This design was run with modified .lib files in place of the original ASAP7 PDK's. Gate delays, capacitances and power were changed (see the excerpt below), so these are not the results of the original ASAP7. The PDK's .lef, .gds and wire RC files are unchanged.

**config.mk**
```make
export PLATFORM = asap7
export DESIGN_NAME = piso_serializer
export DESIGN_NICKNAME = d
export VERILOG_FILES = /design/src/rtl/piso_serializer.sv
export SDC_FILE = /design/constraint.sdc
export NUM_CORES = 1
export LEC_CHECK = 0
export BUFFER_PORTS_ARGS = -buffer_cell BUFx2_ASAP7_75t_R
export CORE_AREA = 1 1 5.8 6
export CORNER = WC
export DETAILED_ROUTE_END_ITERATION = 7
export DIE_AREA = 0 0 6.8 7
export GPL_TIMING_DRIVEN = 1
export PLACE_DENSITY = 0.81
export SLEW_MARGIN = 10
export SYNTH_ARGS = -nofsm -noshare
export SYNTH_HDL_FRONTEND = slang
export SYNTH_SLANG_ARGS = --single-unit
export TNS_END_PERCENT = 20
export WC_NLDM_LIB_FILES = /design/modified/asap7sc7p5t_AO_RVT_SS_nldm_211120.lib /design/modified/asap7sc7p5t_INVBUF_RVT_SS_nldm_220122.lib /design/modified/asap7sc7p5t_OA_RVT_SS_nldm_211120.lib /design/modified/asap7sc7p5t_SIMPLE_RVT_SS_nldm_211120.lib /design/modified/asap7sc7p5t_SEQ_RVT_SS_nldm_220123.lib
```
**constraint.sdc**
```tcl
# times in ps, capacitances in fF
create_clock -name clk -period 610 [get_ports clk]
set_clock_uncertainty 10 [all_clocks]
set_input_delay 30.5 -clock clk [delete_from_list [all_inputs] [get_ports clk]]
set_output_delay 30.5 -clock clk [all_outputs]
set_load 3 [all_outputs]
```
**src/rtl/piso_serializer.sv**
```systemverilog
// piso_serializer: parallel-in / serial-out transmitter.
// Accepts an N-bit word over a valid/ready handshake. It then sends the word one bit per
// accepted transfer, either MSB-first or LSB-first. The downstream side can stall any bit.
//
// Ports:
//   clk         system clock, all state changes on posedge
//   reset       synchronous reset, active-high
//   din         parallel word to send
//   din_valid   din holds a word
//   din_ready   serializer accepts din this cycle (combinational from sout_ready)
//   lsb_first   bit order, sampled only at word load (1 = din[0] first)
//   sout        current serial bit
//   sout_valid  sout holds a valid bit
//   sout_ready  downstream takes sout this cycle
//   sout_last   sout is the final bit of the word
//   busy        word in progress (same as sout_valid)
module piso_serializer #(
   parameter int unsigned N = 8
) (
   input  logic         clk,
   input  logic         reset,
   input  logic [N-1:0] din,
   input  logic         din_valid,
   output logic         din_ready,
   input  logic         lsb_first,
   output logic         sout,
   output logic         sout_valid,
   input  logic         sout_ready,
   output logic         sout_last,
   output logic         busy
);

   localparam int unsigned CntW = $clog2(N);
   localparam logic [CntW-1:0] LastCnt = CntW'(N - 1);

   typedef enum logic [0:0] {StIdle, StShift} state_e;

   state_e          state_q, state_d;
   logic [N-1:0]    shreg_q, shreg_d;
   logic [CntW-1:0] cnt_q, cnt_d;
   logic            ord_q, ord_d;

   logic            load;
   logic            xfer;

   always_ff @(posedge clk) begin
      if (reset) begin
         state_q <= StIdle;
         shreg_q <= '0;
         cnt_q   <= '0;
         ord_q   <= 1'b0;
      end else begin
         state_q <= state_d;
         shreg_q <= shreg_d;
         cnt_q   <= cnt_d;
         ord_q   <= ord_d;
      end
   end

   always_comb begin
      sout_valid = (state_q == StShift);
      busy       = sout_valid;
      sout       = ord_q ? shreg_q[0] : shreg_q[N-1];
      sout_last  = sout_valid && (cnt_q == LastCnt);
      // A new word may be taken in the same cycle the last bit leaves.
      // This gives back-to-back words with no idle cycle between them.
      din_ready  = !sout_valid || (sout_last && sout_ready);

      load = din_valid && din_ready;
      xfer = sout_valid && sout_ready;

      state_d = state_q;
      shreg_d = shreg_q;
      cnt_d   = cnt_q;
      ord_d   = ord_q;

      if (load) begin
         shreg_d = din;
         ord_d   = lsb_first;
         cnt_d   = '0;
         state_d = StShift;
      end else if (xfer) begin
         // Zero fill. After the last bit the register is all zeros, so sout reads 0 while idle.
         shreg_d = ord_q ? (shreg_q >> 1) : (shreg_q << 1);
         if (sout_last) begin
            state_d = StIdle;
            cnt_d   = '0;
         end else begin
            cnt_d = cnt_q + CntW'(1);
         end
      end
   end

endmodule

```
**asap7_excerpts/config.mk**
```make
# Some lines of asap7/config.mk
# A value set with ?= is a default, which the design's own settings replace.
export DONT_USE_CELLS          = *x1p*_ASAP7* *xp*_ASAP7*
export DONT_USE_CELLS          += SDF* ICG*
export IO_PLACER_H             ?= M4
export IO_PLACER_V             ?= M5
export PLACE_DENSITY ?= 0.60
export MIN_ROUTING_LAYER       ?= M2
export MIN_CLK_ROUTING_LAYER   ?= M4
export MAX_ROUTING_LAYER       ?= M7
```
**asap7_excerpts/tech.lef**
```lef
# Some lines of asap7/lef/asap7_tech_1x_201209.lef
LAYER M1
  TYPE ROUTING ;
  DIRECTION VERTICAL ;
  PITCH 0.036 ;
  WIDTH 0.018 ;
END M1
LAYER M2
  TYPE ROUTING ;
  DIRECTION HORIZONTAL ;
  WIDTH 0.018 ;
  PITCH 0.045 0.036 ;
END M2
LAYER M3
  TYPE ROUTING ;
  DIRECTION VERTICAL ;
  PITCH 0.036 ;
  WIDTH 0.018 ;
END M3
LAYER M4
  TYPE ROUTING ;
  DIRECTION HORIZONTAL ;
  PITCH 0.048 ;
  WIDTH 0.024 ;
END M4
LAYER M5
  TYPE ROUTING ;
  DIRECTION VERTICAL ;
  PITCH 0.048 ;
  WIDTH 0.024 ;
END M5
LAYER M6
  TYPE ROUTING ;
  DIRECTION HORIZONTAL ;
  PITCH 0.064 ;
  WIDTH 0.032 ;
END M6
LAYER M7
  TYPE ROUTING ;
  DIRECTION VERTICAL ;
  PITCH 0.064 ;
  WIDTH 0.032 ;
  TYPE ROUTING ;
  DIRECTION VERTICAL ;
END M7
# Some lines of asap7/lef/asap7sc7p5t_28_R_1x_220121a.lef
SITE asap7sc7p5t
  CLASS CORE ;
  SIZE 0.054 BY 0.270 ;
END asap7sc7p5t
```
**asap7_excerpts/setRC.tcl**
```tcl
# Some lines of asap7/setRC.tcl
# kohm/um and fF/um, for estimates until the routed wires are extracted.
set_layer_rc -layer M2 -resistance 4.62311E-02 -capacitance 1.84542E-01
set_layer_rc -layer M3 -resistance 3.63251E-02 -capacitance 1.53955E-01
set_layer_rc -layer M4 -resistance 2.03083E-02 -capacitance 1.89434E-01
set_layer_rc -layer M5 -resistance 1.93005E-02 -capacitance 1.71593E-01
set_layer_rc -layer M6 -resistance 1.18619E-02 -capacitance 1.76146E-01
set_layer_rc -layer M7 -resistance 1.25311E-02 -capacitance 1.47030E-01
set_wire_rc -signal -resistance 3.23151E-02 -capacitance 1.73323E-01
set_wire_rc -clock -resistance 5.13971E-02 -capacitance 1.44549E-01
```
**asap7_excerpts/modified/cells.lib**
```liberty
/* Modified .lib (not the original ASAP7 values) */
/* Excerpt of the modified library that the flow read. It holds, for a selection of cell families,
   the type with the most total area after synthesis of the first run. It also covers part of the
   worst setup path after synthesis of the first run. Some of that path's arcs have their delay
   table, with only the index points near the path's slews and loads. Of an arc's conditions, only
   those that set its delay on the path are kept. The other tables are samples, cut to their first
   index points. All files have the units and conditions of the first. Everything else is left out.
   */
/* /design/modified/asap7sc7p5t_AO_RVT_SS_nldm_211120.lib (modified) */
library (asap7sc7p5t_AO_RVT_SS_nldm_211120) {
  delay_model : table_lookup;
  capacitive_load_unit (1,ff);
  leakage_power_unit : "1pW";
  time_unit : "1ps";
  voltage_unit : "1V";
  nom_voltage : 0.63;
  lu_table_template (delay_template_7x7_x1) {
    variable_1 : input_net_transition;
    variable_2 : total_output_net_capacitance;
  }
  power_lut_template (power_template_7x7_x1) {
    variable_1 : input_transition_time;
    variable_2 : total_output_net_capacitance;
  }
  cell (AO21x2_ASAP7_75t_R) {
    area : 0.10206;
    pin (Y) {
      direction : output;
      function : "(A1 * A2) + (B)";
      timing () {
        related_pin : "A1";
        timing_sense : positive_unate;
        timing_type : combinational;
        cell_fall (delay_template_7x7_x1) {
          index_1 ("40, 80, 160");
          index_2 ("1.44, 2.88, 5.76, 11.52");
          values ( \
            "94.2508, 105.167, 121.989, 152.705", \
            "115.709, 126.605, 144.201, 174.406", \
            "145.087, 156.633, 174.927, 205.86" \
          );
        }
      }
    }
    pin (A1) {
      direction : input;
      capacitance : 0.581897;
    }
    pin (A2) {
      direction : input;
      capacitance : 0.598545;
    }
    pin (B) {
      direction : input;
      capacitance : 0.599225;
    }
  }
  cell (AOI211x1_ASAP7_75t_R) {
    area : 0.17496;
    leakage_power () {
      value : 2328.4;
    }
    pin (Y) {
      direction : output;
      function : "(!A1 * !B * !C) + (!A2 * !B * !C)";
      internal_power () {
        related_pin : "C";
        when : "(!A1 * !A2 * !B)";
        rise_power (power_template_7x7_x1) {
          index_1 ("5, 10");
          index_2 ("0.72, 1.44");
          values ( \
            "0.165335, 0.167106", \
            "0.161893, 0.163869" \
          );
        }
      }
    }
    pin (A1) {
      direction : input;
      capacitance : 0.859626;
    }
    pin (A2) {
      direction : input;
      capacitance : 0.952434;
    }
    pin (B) {
      direction : input;
      capacitance : 0.926731;
    }
    pin (C) {
      direction : input;
      capacitance : 1.02198;
    }
  }
}
/* /design/modified/asap7sc7p5t_INVBUF_RVT_SS_nldm_220122.lib (modified) */
library (asap7sc7p5t_INVBUF_RVT_SS_nldm_211120) {
  lu_table_template (delay_template_7x7_x1) {
    variable_1 : input_net_transition;
    variable_2 : total_output_net_capacitance;
  }
  cell (BUFx2_ASAP7_75t_R) {
    area : 0.0729;
    leakage_power () {
      value : 4375.29;
    }
    pin (Y) {
      direction : output;
      function : "A";
    }
    pin (A) {
      direction : input;
      capacitance : 0.592605;
    }
  }
  cell (BUFx6f_ASAP7_75t_R) {
    area : 0.1458;
    pin (Y) {
      direction : output;
      function : "A";
      timing () {
        related_pin : "A";
        timing_sense : positive_unate;
        timing_type : combinational;
        cell_fall (delay_template_7x7_x1) {
          index_1 ("40, 80");
          index_2 ("2.88, 5.76");
          values ( \
            "44.2541, 48.4793", \
            "56.8177, 61.3605" \
          );
        }
      }
    }
    pin (A) {
      direction : input;
      capacitance : 1.30951;
    }
  }
  cell (INVx1_ASAP7_75t_R) {
    area : 0.04374;
    leakage_power () {
      value : 1534.53;
    }
    pin (Y) {
      direction : output;
      function : "!A";
    }
    pin (A) {
      direction : input;
      capacitance : 0.654006;
    }
  }
  cell (INVx6_ASAP7_75t_R) {
    area : 0.11664;
    pin (Y) {
      direction : output;
      function : "!A";
      timing () {
        related_pin : "A";
        timing_sense : negative_unate;
        timing_type : combinational;
        cell_fall (delay_template_7x7_x1) {
          index_1 ("80, 160");
          index_2 ("5.76, 11.52");
          values ( \
            "39.8153, 54.6025", \
            "53.7097, 74.6217" \
          );
        }
      }
    }
    pin (A) {
      direction : input;
      capacitance : 3.65206;
    }
  }
}
/* /design/modified/asap7sc7p5t_OA_RVT_SS_nldm_211120.lib (modified) */
library (asap7sc7p5t_OA_RVT_SS_nldm_211120) {
  lu_table_template (delay_template_7x7_x1) {
    variable_1 : input_net_transition;
    variable_2 : total_output_net_capacitance;
  }
  cell (OA211x2_ASAP7_75t_R) {
    area : 0.11664;
    leakage_power () {
      value : 3097.71;
    }
    pin (Y) {
      direction : output;
      function : "(A1 * B * C) + (A2 * B * C)";
    }
    pin (A1) {
      direction : input;
      capacitance : 0.425367;
    }
    pin (A2) {
      direction : input;
      capacitance : 0.452519;
    }
    pin (B) {
      direction : input;
      capacitance : 0.343045;
    }
    pin (C) {
      direction : input;
      capacitance : 0.352647;
    }
  }
  cell (OA21x2_ASAP7_75t_R) {
    area : 0.10206;
    pin (Y) {
      direction : output;
      function : "(A1 * B) + (A2 * B)";
      timing () {
        related_pin : "B";
        timing_sense : positive_unate;
        timing_type : combinational;
        when : "(A1 * !A2)";
        cell_fall (delay_template_7x7_x1) {
          index_1 ("10, 20, 40");
          index_2 ("1.44, 2.88");
          values ( \
            "34.9023, 40.7796", \
            "39.7983, 45.6815", \
            "48.887, 54.826" \
          );
        }
      }
    }
    pin (A1) {
      direction : input;
      capacitance : 0.482225;
    }
    pin (A2) {
      direction : input;
      capacitance : 0.510349;
    }
    pin (B) {
      direction : input;
      capacitance : 0.499712;
    }
  }
}
/* /design/modified/asap7sc7p5t_SIMPLE_RVT_SS_nldm_211120.lib (modified) */
library (asap7sc7p5t_SIMPLE_RVT_SS_nldm_211120) {
  lu_table_template (delay_template_7x7_x1) {
    variable_1 : input_net_transition;
    variable_2 : total_output_net_capacitance;
  }
  power_lut_template (power_template_7x7_x1) {
    variable_1 : input_transition_time;
    variable_2 : total_output_net_capacitance;
  }
  cell (AND4x1_ASAP7_75t_R) {
    area : 0.10206;
    leakage_power () {
      value : 1895.26;
    }
    pin (Y) {
      direction : output;
      function : "(A * B * C * D)";
      timing () {
        related_pin : "A";
        timing_sense : positive_unate;
        timing_type : combinational;
        cell_rise (delay_template_7x7_x1) {
          index_1 ("5, 10, 20");
          index_2 ("0.72, 1.44, 2.88");
          values ( \
            "42.3173, 49.353, 61.2923", \
            "43.4389, 50.4495, 62.2997", \
            "45.9735, 52.9903, 64.8569" \
          );
        }
      }
      internal_power () {
        related_pin : "D";
        rise_power (power_template_7x7_x1) {
          index_1 ("5, 10");
          index_2 ("0.72, 1.44");
          values ( \
            "0.0696396, 0.071567", \
            "0.0680689, 0.0698146" \
          );
        }
      }
    }
    pin (A) {
      direction : input;
      capacitance : 0.553061;
    }
    pin (B) {
      direction : input;
      capacitance : 0.510941;
    }
    pin (C) {
      direction : input;
      capacitance : 0.507309;
    }
    pin (D) {
      direction : input;
      capacitance : 0.526481;
    }
  }
  cell (NAND2x1_ASAP7_75t_R) {
    area : 0.08748;
    leakage_power () {
      value : 2702.73;
    }
    pin (Y) {
      direction : output;
      function : "(!A) + (!B)";
      timing () {
        related_pin : "A";
        timing_sense : negative_unate;
        timing_type : combinational;
        cell_rise (delay_template_7x7_x1) {
          index_1 ("5, 10");
          index_2 ("0.72, 1.44, 2.88");
          values ( \
            "25.8145, 33.9999, 50.0259", \
            "28.65, 36.9057, 52.9982" \
          );
        }
      }
    }
    pin (A) {
      direction : input;
      capacitance : 0.832409;
    }
    pin (B) {
      direction : input;
      capacitance : 0.832;
    }
  }
  cell (NOR2x1_ASAP7_75t_R) {
    area : 0.08748;
    leakage_power () {
      value : 3300.17;
    }
    pin (Y) {
      direction : output;
      function : "(!A * !B)";
      timing () {
        related_pin : "A";
        timing_sense : negative_unate;
        timing_type : combinational;
        cell_rise (delay_template_7x7_x1) {
          index_1 ("5, 10, 20");
          index_2 ("0.72, 1.44, 2.88");
          values ( \
            "19.5226, 26.0327, 38.9109", \
            "21.8075, 28.366, 41.2971", \
            "25.7631, 32.3705, 45.3803" \
          );
        }
      }
    }
    pin (A) {
      direction : input;
      capacitance : 1.11884;
    }
    pin (B) {
      direction : input;
      capacitance : 1.13723;
    }
  }
  cell (OR2x2_ASAP7_75t_R) {
    area : 0.08748;
    leakage_power () {
      value : 3074.77;
    }
    pin (Y) {
      direction : output;
      function : "(A) + (B)";
      timing () {
        related_pin : "A";
        timing_sense : positive_unate;
        timing_type : combinational;
        cell_rise (delay_template_7x7_x1) {
          index_1 ("5, 10, 20");
          index_2 ("1.44, 2.88, 5.76");
          values ( \
            "36.8415, 44.3354, 57.8988", \
            "39.501, 46.9878, 60.5939", \
            "44.5402, 52.0077, 65.581" \
          );
        }
      }
    }
    pin (A) {
      direction : input;
      capacitance : 0.596023;
    }
    pin (B) {
      direction : input;
      capacitance : 0.613394;
    }
  }
  cell (XOR2x2_ASAP7_75t_R) {
    area : 0.16038;
    leakage_power () {
      value : 6747.64;
    }
    pin (Y) {
      direction : output;
      function : "(A * !B) + (!A * B)";
      timing () {
        related_pin : "A";
        timing_sense : positive_unate;
        timing_type : combinational;
        when : "!B";
        cell_rise (delay_template_7x7_x1) {
          index_1 ("5, 10, 20");
          index_2 ("1.44, 2.88, 5.76");
          values ( \
            "53.1304, 62.9507, 79.8711", \
            "55.4732, 65.2725, 82.1809", \
            "59.5089, 69.3079, 86.1891" \
          );
        }
      }
    }
    pin (A) {
      direction : input;
      capacitance : 0.906563;
    }
    pin (B) {
      direction : input;
      capacitance : 0.964237;
    }
  }
}
/* /design/modified/asap7sc7p5t_SEQ_RVT_SS_nldm_220123.lib (modified) */
library (asap7sc7p5t_SEQ_RVT_SS_nldm_220123) {
  lu_table_template (delay_template_7x7) {
    variable_1 : input_net_transition;
    variable_2 : total_output_net_capacitance;
  }
  power_lut_template (passive_power_template_7x1) {
    variable_1 : input_transition_time;
  }
  cell (DFFHQNx1_ASAP7_75t_R) {
    area : 0.2916;
    leakage_power () {
      value : 5950.17;
    }
    pin (QN) {
      direction : output;
      function : "IQN";
      timing () {
        related_pin : "CLK";
        timing_sense : non_unate;
        timing_type : rising_edge;
        cell_rise (delay_template_7x7) {
          index_1 ("5, 10, 20");
          index_2 ("5.76, 11.52");
          values ( \
            "125.58, 168.899", \
            "127.637, 170.959", \
            "131.831, 175.144" \
          );
        }
      }
    }
    pin (CLK) {
      direction : input;
      capacitance : 0.535966;
      internal_power () {
        when : "(!D * !QN)";
        fall_power (passive_power_template_7x1) {
          index_1 ("5, 10");
          values ( \
            "0.320424, 0.318931" \
          );
        }
      }
    }
    pin (D) {
      direction : input;
      capacitance : 0.629671;
    }
    ff (IQN,IQNN) {
      clocked_on : "CLK";
      next_state : "!D";
    }
  }
}
```
# results with the modified .lib
* Yosys cells after proc, flatten, opt, wreduce, memory -nomap -nowiden
Cells that the tools add are included.
Cells by class: add/sub/neg operators 1, equal/unequal tests 1, multiplexer cells 8, reductions and logical operators 10
Operator list (count):
- 8-bit 2-to-1 mux | 3
- 1-bit logical AND | 4
- 1-bit 2-to-1 mux | 4
- 2-bit nonzero test | 2
- 3-bit by 1-bit adder with 3-bit output (second input constant) | 1
- 3-bit == test (second input constant) | 1
- 3-bit 2-to-1 mux | 1
- 2-bit AND reduction | 1
- 2-bit OR reduction | 1
- 1-bit logical NOT | 1
- 1-bit logical OR | 1
Word-level totals: register bits after elaboration 13, input bits 13, output and inout port bits 5, logic and storage cells 24

* Logic depth before layout (Yosys ltp)
Gate-level depths: netlist of the first run.
depth after elaboration 7, mapped depth 5, gate-level depth less buffers 4

* Least setup slack after synthesis of the first run
OpenSTA, ideal clock, no wires.
kind flip-flop to flip-flop, start point register state_q, in the netlist busy, end point register shreg_q[7], setup time 38.9 ps, arrival time 444.6 ps, required time 561.1 ps, path slack 116.5 ps, stages on the path, launching flop included 6, path buffers 1, clock period less this slack 493.5 ps, cell sequence DFFHQNx1 > INVx6 > AO21x2 > BUFx6f > OA21x2 > AOI211x1
On the way: word-level cells in the longest chain between the ends 5, elaborated cells on any way between the ends 8, classes of those cells mux (1); reduce/logical (7)
RTL lines:
- start, declared | line 38 | state_e state_q, state_d;
- start signal, assigned | line 48 | state_q <= StIdle;
- start signal, assigned | line 53 | state_q <= state_d;
- 1-bit logical AND | line 64 | sout_last = sout_valid && (cnt_q == LastCnt);
- 1-bit logical AND | line 67 | din_ready = !sout_valid || (sout_last && sout_ready);
- 1-bit logical OR | line 67
- 1-bit logical AND | line 69 | load = din_valid && din_ready;
- 8-bit 2-to-1 mux or 2-bit nonzero test (tied branches)
- end signal, assigned | line 54 | shreg_q <= shreg_d;
- end, declared | line 39 | logic [N-1:0] shreg_q, shreg_d;
Parallel ways exist; a longest one is shown, timed or not. A chain may end at the register's enable or synchronous reset.

* Worst setup path after layout of the first run
start point register state_q, in the netlist busy, end point register shreg_q[3]
The elaborated chain is that of the path after synthesis.

* Cells and area after synthesis of the first run, for the excerpt's cell types
Cells by type:
- DFFHQNx1 | count 13, area 3.791 um^2
- AOI211x1 | count 8, area 1.400 um^2
- AND4x1 | count 10, area 1.021 um^2
- OA211x2 | count 7, area 0.816 um^2
- INVx1 | count 12, area 0.525 um^2
- OR2x2 | count 6, area 0.525 um^2
- BUFx2 | count 5, area 0.364 um^2
- OA21x2 | count 2, area 0.204 um^2
- NAND2x1 | count 2, area 0.175 um^2
- XOR2x2 | count 1, area 0.160 um^2
- BUFx6f | count 1, area 0.146 um^2
- INVx6 | count 1, area 0.117 um^2
- AO21x2 | count 1, area 0.102 um^2
- NOR2x1 | count 1, area 0.087 um^2
- types not in the excerpt (8) | count 21, area 2.012 um^2
- all cells | count 91, area 11.445 um^2

* Worst setup path after synthesis of the first run, arc by arc
OpenSTA, ideal clock, no wires.
Start of the path: kind flip-flop to flip-flop, launch clock arrival 0.0 ps
Arcs:
- DFFHQNx1 | timing arc CLK -> QN, edge in and out rise -> rise, input slew 0.0 ps, load 7.54 fF, cell delay 136.9 ps, output arrival 136.9 ps
- INVx6 | timing arc A -> Y, edge in and out rise -> fall, input slew 138.2 ps, load 6.43 fF, cell delay 52.2 ps, output arrival 189.1 ps
- AO21x2 | timing arc A1 -> Y, edge in and out fall -> fall, input slew 59.9 ps, load 3.34 fF, cell delay 118.6 ps, output arrival 307.6 ps
- BUFx6f | timing arc A -> Y, edge in and out fall -> fall, input slew 55.8 ps, load 5.11 fF, cell delay 52.6 ps, output arrival 360.2 ps
- OA21x2 | timing arc B -> Y, edge in and out fall -> fall, input slew 21.7 ps, load 0.95 fF, cell delay 38.6 ps, output arrival 398.8 ps
- AOI211x1 | timing arc A2 -> Y, edge in and out fall -> rise, input slew 24.7 ps, load 0.63 fF, cell delay 45.8 ps, output arrival 444.6 ps
At the end point: arrival time 444.6 ps, required time 561.1 ps, path slack 116.5 ps

# results with the modified .lib
==> results.md, run 1 <==
* FF+latch area at between 3 and 4 um2
* GPL Wtd Cong at between 0.4 and 0.5
* Worst hold path class: in -> reg
* Asr flop ratio synth at 0
* Sequential area share after synthesis at 0.331
* Worst-path clk slew at 51 ps
* Wire length per cell at around 1.4 um
* PwrDens at around 3000 nW/um2
* # diodes at 0
* Crit. End Element: flip-flop
* Slew @ Worst Pin at approximately 200 ps
* Vias after detailed routing at around 860
* Htree depth at 1
* P_leak at 253 nW
* Netlist cell types at 22
* Clock Tree Root: BUFx2
* Hold buffers post-CTS at 0
* Worst r2r src: busy
* Warnings, synthesis at 1
* Min Tclk post-route at 573 ps
* Top-area cell type share of the netlist area at 0.331
* Area occupied by multi-input gates at approximately 6.4 um2
* Initial DRC count at 22
* CTS Sinks at 13
* Vias in the first global route at between 800 and 900
* First-pass GRT wire length at ~360 um
* FILL cells at about 120
* Req. time, crit path at approximately 650 ps
* Critical Path Start Type: flip-flop
* HP Start: reset
* Worst EP arrival at ~600 ps
* Worst-skew pair later-pin latency at slightly above 80 ps
* M2 WL at approximately 80 um
* Critical path origin: busy
* Syn Area/Cell at 0.126 um2
* DIE WIDTH at between 6 and 7 um
* Predominant post-synthesis flop cell: DFFHQNx1
* Peak supply drop at ~1500 uV
* Syn nets at between 100 and 150
* Die area at roughly 48 um2
* Crit-path max FO at 16
* Fmax at between 1.5 and 2 GHz
* Commonest cells post-synth: 13 x DFFHQNx1, 12 x INVx1, 10 x AND4x1
* Design Power at ~40 uW
* DR vias/cell at approximately 6.0
* Post-Route WL at 204 um
* Setup repair after global routing missed its margin: false
* DPL Wire Length at 153 um
* I/O pins at 18
* TritonCTS clock tree: built
* Yosys reg bits at 13
* Setup_tns at 0 ps
* Synth area leaders: DFFHQNx1 33%, AOI211x1 12%, AND4x1 8.9%
* Area grow syn2layout at 19.9%
* Area leader, netlist: DFFHQNx1
* Uppermost layer routed: M5
* Clock Tree Buf Depth at 2
* Core area at 23.1 um2
* DRC at 0
* Final net count at 123
* Die height at 7 um
* Share of cells above drive strength 1 at 0.422
* Post-DRT Antenna Nets at 0
* Largest net degree at the start of global routing at 17
* First-pass DRT Iterations at 3
* Syn Inst Count at 91
* Setup-failing EPs final at 0
* Post-CTS Resized at 0
* Mapped Area at 11.4 um2
* Port Buffers at 17
* Total CTS buffers at 3
* Initial Util at 0.496
* Postcts setup bufs at 0
* Hold Fails Final Rpt at 0
* Wire length on M4 at 17 um
* Most common cell in the netlist: DFFHQNx1
* GRT Total Usage at 0.0592
* Overflow after GRT at 0
* Slew headroom at 0.371
* Final Max Tran Viols at 0
* Final period utilization at 0.939
* Status: complete, no violations
* M3 WL at a little under 100 um
* CP Class: reg -> reg
* Max cap viols at 0
* Cell Rows at 18
[worst paths after layout]
| path | to | depth (start not counted) | slack, ps |
|---|---|---|---|
| min reg2reg | cnt_q[0] | 2 | 127 |
| max reg2reg | shreg_q[3] | 4 | 37 |
| max | shreg_q[3] | 4 | 37 |
| min | busy | 3 | 32 |
[critical path: stages (launching register included)]
cell      delay, ps
DFFHQNx1        156
AND2x2           70
AO21x2          131
OA211x2         118
AOI211x1         51
[placed cells by master, fill, tap and decap left out, drive strengths merged]
master,synthesis,layout
NOR2,1,1
OAI21,2,2
NAND2,2,2
OR3,2,2
INV,13,13
OR2,6,6
DFFHQN,13,13
OR4,1,1
XOR2,1,1
AND2,2,2
AND3,1,1
OA211,7,7
AND4,10,10
BUF,7,25
AO21,10,10
OA21,2,2
AOI211,8,8
AOI21,3,3
[cells by family (layout without fill, tap and decap cells)]
group                  Yosys count  in the layout  synth area share
AND/OR/NAND/NOR                 25             25             0.206
AO/OA/AOI/OAI                   32             32             0.340
XOR/XNOR                         1              1            0.0140
buffers and inverters           20             38             0.108
flip-flops                      13             13             0.331
[state kept, by name (all words and copies together) (netlist names)]
register  flops
shreg_q       8
busy          1
ord_q         1
cnt_q         3
[metal layers]
metal | vias to the layer above | GRT usage
M1 | 360 | -
M2 | 452 | 0.138
M3 | 36 | 0.103
M4 | 15 | 0.0334
M5 | 0 | 0.0204
M6 | 0 | 0
M7 | - | 0
[through the flow]
step / cells / util / worst slack (ps) / area, um2 / hold WS, ps
floorplan: 91 / - / 116 / 11.4 / 87.4
detailed placement: 139 / 0.575 / 52.4 / 13.3 / 97.3
global placement: 139 / 0.575 / 63.2 / 13.3 / 97.2
finish: 145 / 0.594 / 37.3 / 13.7 / 31.8
CTS: 143 / 0.588 / 38.3 / 13.6 / 0.364
global route: 145 / 0.594 / 18.4 / 13.7 / 30.0
[report_power, final]
| group | switching [mW] | internal (mW) |
|---|---|---|
| Sequential | 0.00181 | 0.0155 |
| Clock | 0.00702 | 0.00489 |
| Combinational | 0.00653 | 0.00515 |
| Total | 0.0154 | 0.0256 |
[layout make-up]
class	count	area share
Sequential cell	13	0.276
Clock buffer	4	0.0213
Inverter	13	0.0468
Multi-Input combinational cell	58	0.468
Timing Repair Buffer	21	0.112
Tap cell	36	0.0765
Power figures use the tool's default switching activity.
==> run 2: changes to the inputs <==
--- a/config.mk
+++ b/config.mk
@@ -6,10 +6,12 @@
 export NUM_CORES = 1
 export LEC_CHECK = 0
 export BUFFER_PORTS_ARGS = -buffer_cell BUFx2_ASAP7_75t_R
-export CORE_AREA = 1 1 5.8 6
+export CELL_PAD_IN_SITES_DETAIL_PLACEMENT = 0
+export CELL_PAD_IN_SITES_GLOBAL_PLACEMENT = 1
+export CORE_AREA = 1 1 6.4 6.6
 export CORNER = WC
 export DETAILED_ROUTE_END_ITERATION = 7
-export DIE_AREA = 0 0 6.8 7
+export DIE_AREA = 0 0 7.4 7.6
 export GPL_TIMING_DRIVEN = 1
 export PLACE_DENSITY = 0.81
 export SLEW_MARGIN = 10
# results with the modified .lib
==> run 2 against run 1 <==
First-iteration DRC count rose to 2.7 times the previous value. Power up 1.5%. Global-route usage down 0.79 points. Final cell count up 2.1%. Critical path depth unchanged. Count of clock-buffer cells in the layout unchanged. Critical path type unchanged. Largest cell class unchanged.
==> results.md, run 2 (synthesis results as in run 1) <==
* Status: complete, no violations
* Clock Tree Buf Depth at 2 (unchanged)
* DRC at 0 (unchanged)
* Worst Hold End: busy
* Worst r2r path cells at 4 (unchanged)
* Postcts setup bufs at 0 (unchanged)
* Post-Route WL at 214 um (+4.9%)
* Crit. End Element: flip-flop
* Max cap viols at 0 (unchanged)
* GPL Wtd Cong at 0.468 (-3.6%)
* Largest net degree at the start of global routing at 17 (unchanged)
* DIE WIDTH at 7.40 um (+8.8%)
* Worst-path clk slew at 56 ps (+5 ps)
* Clock Tree Root: BUFx2
* Setup repair after global routing missed its margin: false
* Area grow syn2layout at 20.3%
* Critical Path Start Type: flip-flop
* Peak supply drop at 1270 uV (-18%)
* Wire length per cell at 1.45 um (+2.8%)
* Reg-to-Reg End: shreg_q[4]
* Die height at 7.60 um (+8.6%)
* PwrDens at 3040 nW/um2 (+1.2%)
* Vias in the first global route at 876 (+1.9%)
* I/O pins at 18 (unchanged)
* First-pass GRT wire length at 371 um (+3.6%)
* Setup_tns at 0 ps (unchanged)
* Final Max Tran Viols at 0 (unchanged)
* Commonest non-fill, non-tap cell in the layout: BUFx2
* Top Registers: shreg_q (8), cnt_q (3)
* TritonCTS clock tree: built
* Post-DRT Antenna Nets at 0 (unchanged)
* Hold Fails Final Rpt at 0 (unchanged)
* Post-CTS Resized at 0 (unchanged)
* Htree depth at 1 (unchanged)
* Fmax at 1.74 GHz (about the same)
* Min Tclk post-route at 573 ps (+0.456 ps)
* Overflow after GRT at 0 (unchanged)
* Slew headroom at 0.369 (-0.00243)
* Max reg flops at 8 (unchanged)
* Core area at 28.9 um2 (+25%)
* Worst-skew pair later-pin latency at 84 ps (about the same)
* Cell Rows at 20 (+2)
* Initial Util at 0.396 (-0.0991)
* Hold path cells at 2 (-1)
* Reg with most FFs: shreg_q
* Initial DRC count at 60 (+170%)
* Final worst slack at 36.9 ps (-0.456 ps)
* CTS Sinks at 13 (unchanged)
* CP Class: reg -> reg
* Worst Hold Slack at 0.717 ps (-31.1 ps)
* Final net count at 122 (-0.81%)
* Setup-failing EPs final at 0 (unchanged)
* Vias after detailed routing at 856 (-0.81%)
* DR vias/cell at 5.78 (-2.8%)
* GRT Total Usage at 0.0513 (-0.00791)
* Slew @ Worst Pin at 202 ps (+0.778 ps)
* # diodes at 0 (unchanged)
* Worst EP arrival at 612 ps (+2 ps)
* Share of cells above drive strength 1 at 0.417 (-0.00535)
* Final period utilization at 0.940 (about the same)
* Port Buffers at 17 (unchanged)
* Design Power at 41.8 uW (+1.5%)
* Req. time, crit path at 648 ps (+2 ps)
* Pre-CTS WS at 52.7 ps (+0.294 ps)
* Crit-path max FO at 16 (unchanged)
* Worst r2r src: busy
* Total CTS buffers at 3 (unchanged)
* Commonest cells after routing, fill and taps aside: 24 x BUFx2, 13 x DFFHQNx1, 12 x INVx1
* First-pass DRT Iterations at 2 (-1)
* Hold buffers post-CTS at 1 (+1)
* Die area at 56.2 um2 (+18%)
* Worst hold path class: in -> reg
* HP Start: reset
* P_leak at 250 nW (-0.87%)
* DPL Wire Length at 153 um (-0.20%)
* Flop-to-flop setup slack at 37 ps (about the same)
[run 2: cell count changes in the layout (fill, tap and decap cells not counted), sizes merged]
cell | before | now
BUF | 25 | 24
[run 2: layout make-up]
class,instances,area (um2)
clock buffers,4,0.292
fillers,150,15.1
inverters,13,0.642
multi-input cells,58,6.42
flip-flops and latches,13,3.79
well taps,40,1.17
repair buffers,20,1.46
[run 2: how the worst max path moves through the flow]
stage	slack, ps	endpoint	from	depth (start not counted)
2_1_floorplan	116	shreg_q[7]	busy	5
6_report	37	shreg_q[4]	busy	4
4_1_cts	39	shreg_q[4]	busy	4
5_1_grt	16	shreg_q[4]	busy	4
3_3_place_gp	59	shreg_q[1]	busy	4
3_5_place_dp	53	shreg_q[4]	busy	4
[run 2: worst max-delay path, cell delays in order (launching register included)]
cell and delay (ps):
DFFHQNx1 157, AND2x2 70, AO21x2 130, OA211x2 117, AOI211x1 51
[run 2: power breakdown]
part           total, mW  internal, mW  leakage [nW]  switching [mW]
registers         0.0174        0.0155          67.9         0.00186
logic             0.0118       0.00509           174         0.00650
clock network     0.0126       0.00491          8.75         0.00767
[run 2: metrics by stage]
| stage | instances | area, um2 | utilization |
|---|---|---|---|
| after CTS | 148 | 13.8 | 0.477 |
| after detailed placement | 143 | 13.4 | 0.464 |
| final | 148 | 13.8 | 0.477 |
| after global placement | 143 | 13.4 | 0.464 |
| after floorplan | 91 | 11.4 | - |
| after global routing | 148 | 13.8 | 0.477 |
[run 2: per-layer routing]
metal | up-vias | track usage | wire, um | share of wire
M1 | 358 | - | - | -
M2 | 443 | 0.112 | 80 | 0.37
M3 | 40 | 0.0947 | 106 | 0.50
M4 | 15 | 0.0280 | 16 | 0.075
M5 | 0 | 0.0194 | 11 | 0.051
M6 | 0 | 0 | 0 | 0
M7 | - | 0 | 0 | 0
==> run 3: changes to the inputs <==
--- a/config.mk
+++ b/config.mk
@@ -8,12 +8,12 @@
 export BUFFER_PORTS_ARGS = -buffer_cell BUFx2_ASAP7_75t_R
 export CELL_PAD_IN_SITES_DETAIL_PLACEMENT = 0
 export CELL_PAD_IN_SITES_GLOBAL_PLACEMENT = 1
-export CORE_AREA = 1 1 6.4 6.6
+export CORE_AREA = 1 1 6.3 6.5
 export CORNER = WC
+export CTS_BUF_LIST = BUFx8_ASAP7_75t_R
 export DETAILED_ROUTE_END_ITERATION = 7
-export DIE_AREA = 0 0 7.4 7.6
-export GPL_TIMING_DRIVEN = 1
-export PLACE_DENSITY = 0.81
+export DIE_AREA = 0 0 7.3 7.5
+export PLACE_DENSITY = 0.84
 export SLEW_MARGIN = 10
 export SYNTH_ARGS = -nofsm -noshare
 export SYNTH_HDL_FRONTEND = slang
# results with the modified .lib
==> run 3 against run 2 <==
Combinational power is essentially flat. Non-clock buffer count is the same. Via count grew 3.4%. Critical path depth is the same. Final cell count is the same. Final area grew 2.0%. Sequential power is essentially flat. Worst hold slack gained 11 ps. First-iteration DRC count shrank 75%. Utilization grew 2.0 points.
==> results.md, run 3 (synthesis results as in run 1) <==
* Worst-skew pair later-pin latency at 78 ps (-6 ps)
* First-pass GRT wire length at 375 um (+1.1%)
* Htree depth at 1 (unchanged)
* Vias after detailed routing at 885 (+3.4%)
* Reg with most FFs: shreg_q
* Clock Tree Buf Depth at 2 (unchanged)
* Commonest cells after routing, fill and taps aside: 20 x BUFx2, 13 x INVx1, 13 x DFFHQNx1
* Postcts setup bufs at 0 (unchanged)
* Routing usage on M3 at 0.0994 (+0.00475)
* Initial DRC count at 15 (-75%)
* Crit-path max FO at 16 (unchanged)
* Fmax at 1.77 GHz (+1.5%)
* M4 usage at 0.0245 (-0.00347)
* Post-DRT Antenna Nets at 0 (unchanged)
* GPL Wtd Cong at 0.466 (-0.51%)
* Commonest non-fill, non-tap cell in the layout: BUFx2
* Post-Route WL at 220 um (+2.8%)
* Peak supply drop at 2430 uV (+92%)
* Setup repair after global routing missed its margin: false
* Slew @ Worst Pin at 202 ps (+0.126 ps)
* Req. time, crit path at 643 ps (-5 ps)
* Clock Tree Root: BUFx8
* Worst-path clk slew at 25 ps (-31 ps)
* Final period utilization at 0.925 (-0.0143)
* PwrDens at 3560 nW/um2 (+17%)
* Max reg flops at 8 (unchanged)
* Worst EP arrival at 598 ps (-14 ps)
* Initial Util at 0.405 (+0.00817)
* I/O pins at 18 (unchanged)
* Worst hold path class: in -> reg
* GRT Total Usage at 0.0529 (+0.00160)
* Pre-CTS WS at 53.6 ps (+0.893 ps)
* Share of cells above drive strength 1 at 0.407 (-0.00926)
* Die height at 7.50 um (-1.3%)
* Final Max Tran Viols at 0 (unchanged)
* Top Registers: shreg_q (8), cnt_q (3)
* Wire length per cell at 1.49 um (+2.8%)
* Critical path origin: busy
* Area grow syn2layout at 22.7%
* Worst r2r src: busy
* Crit. End Element: flip-flop
* # diodes at 0 (unchanged)
* DPL Wire Length at 165 um (+7.7%)
* Hold Fails Final Rpt at 0 (unchanged)
* Critical Path Start Type: flip-flop
* Post-CTS Resized at 0 (unchanged)
* Vias in the first global route at 861 (-1.7%)
* Largest net degree at the start of global routing at 17 (unchanged)
* Cell Rows at 20 (unchanged)
* Most used routing layer: M2
* Overflow after GRT at 0 (unchanged)
* M2 global-route usage at 0.122 (+0.00983)
* Reg-to-Reg End: shreg_q[2]
* Core area at 28.3 um2 (-2.0%)
* Setup_tns at 0 ps (unchanged)
* Slew headroom at 0.369 (-0.000395)
* CP Class: reg -> reg
* Min Tclk post-route at 564 ps (-8.71 ps)
* First-pass DRT Iterations at 3 (+1)
* Hold buffers post-CTS at 0 (-1)
* P_leak at 265 nW (+6.0%)
* Setup-failing EPs final at 0 (unchanged)
* DR vias/cell at 5.98 (+3.4%)
* TritonCTS clock tree: built
* Total CTS buffers at 3 (unchanged)
* Die area at 54.8 um2 (-2.6%)
* Final net count at 122 (unchanged)
* Status: complete, no violations
* Final worst slack at 45.6 ps (+8.71 ps)
* Port Buffers at 17 (unchanged)
* DIE WIDTH at 7.30 um (-1.4%)
* Worst r2r path cells at 4 (unchanged)
* DRC at 0 (unchanged)
* Setup crit end: shreg_q[2]
* Flop-to-flop setup slack at 46 ps (+9 ps)
* Max cap viols at 0 (unchanged)
* CTS Sinks at 13 (unchanged)
==> run 3: cell types whose count changed in the layout (fill, tap and decap cells not counted), sizes merged <==
cell	previous run	this run
INV	13	14
BUF	24	23
==> run 3: power breakdown <==
part	internal [mW]	switching, mW
clock network	0.0126	0.00793
logic	0.00512	0.00655
registers	0.0156	0.00186
total	0.0333	0.0163
==> run 3: metal layers <==
| metal | part of all wire | routed length, um |
|---|---|---|
| M2 | 0.38 | 84 |
| M3 | 0.47 | 103 |
| M4 | 0.12 | 27 |
| M5 | 0.023 | 5 |
| M6 | 0 | 0 |
| M7 | 0 | 0 |
==> run 3: final cells by class <==
cell class	instances	area (um2)
Multi-Input combinational cell	58	6.42
Clock inverter	1	0.0437
Sequential cell	13	3.79
Tap cell	40	1.17
Inverter	13	0.642
Clock buffer	3	0.525
Fill cell	168	14.2
Timing Repair Buffer	20	1.46
==> run 3: worst min path at each step <==
| stage | start | to | cells after the start |
|---|---|---|---|
| 2_1_floorplan | reset | busy | 2 |
| 3_3_place_gp | lsb_first | ord_q | 2 |
| 3_5_place_dp | lsb_first | ord_q | 2 |
| 4_1_cts | lsb_first | ord_q | 2 |
| 5_1_grt | lsb_first | ord_q | 2 |
| 6_report | lsb_first | ord_q | 2 |
==> run 3: through the flow <==
stage               utilization  cell area (um2)  std cells  total power, mW  hold slack [ps]
floorplan                     -             11.4         91           0.0275             87.4
global placement          0.476             13.5        144           0.0297             96.7
detailed placement        0.476             13.5        144           0.0299             97.2
CTS                       0.496             14.0        148           0.0500             12.4
global route              0.496             14.0        148           0.0515             10.8
finish                    0.496             14.0        148           0.0499             11.7
==> run 3: critical path: stages (launching register included) <==
cell      delay, ps
DFFHQNx1        146
AND2x2           69
AO21x2          132
OA211x2         119
AOI211x1         51
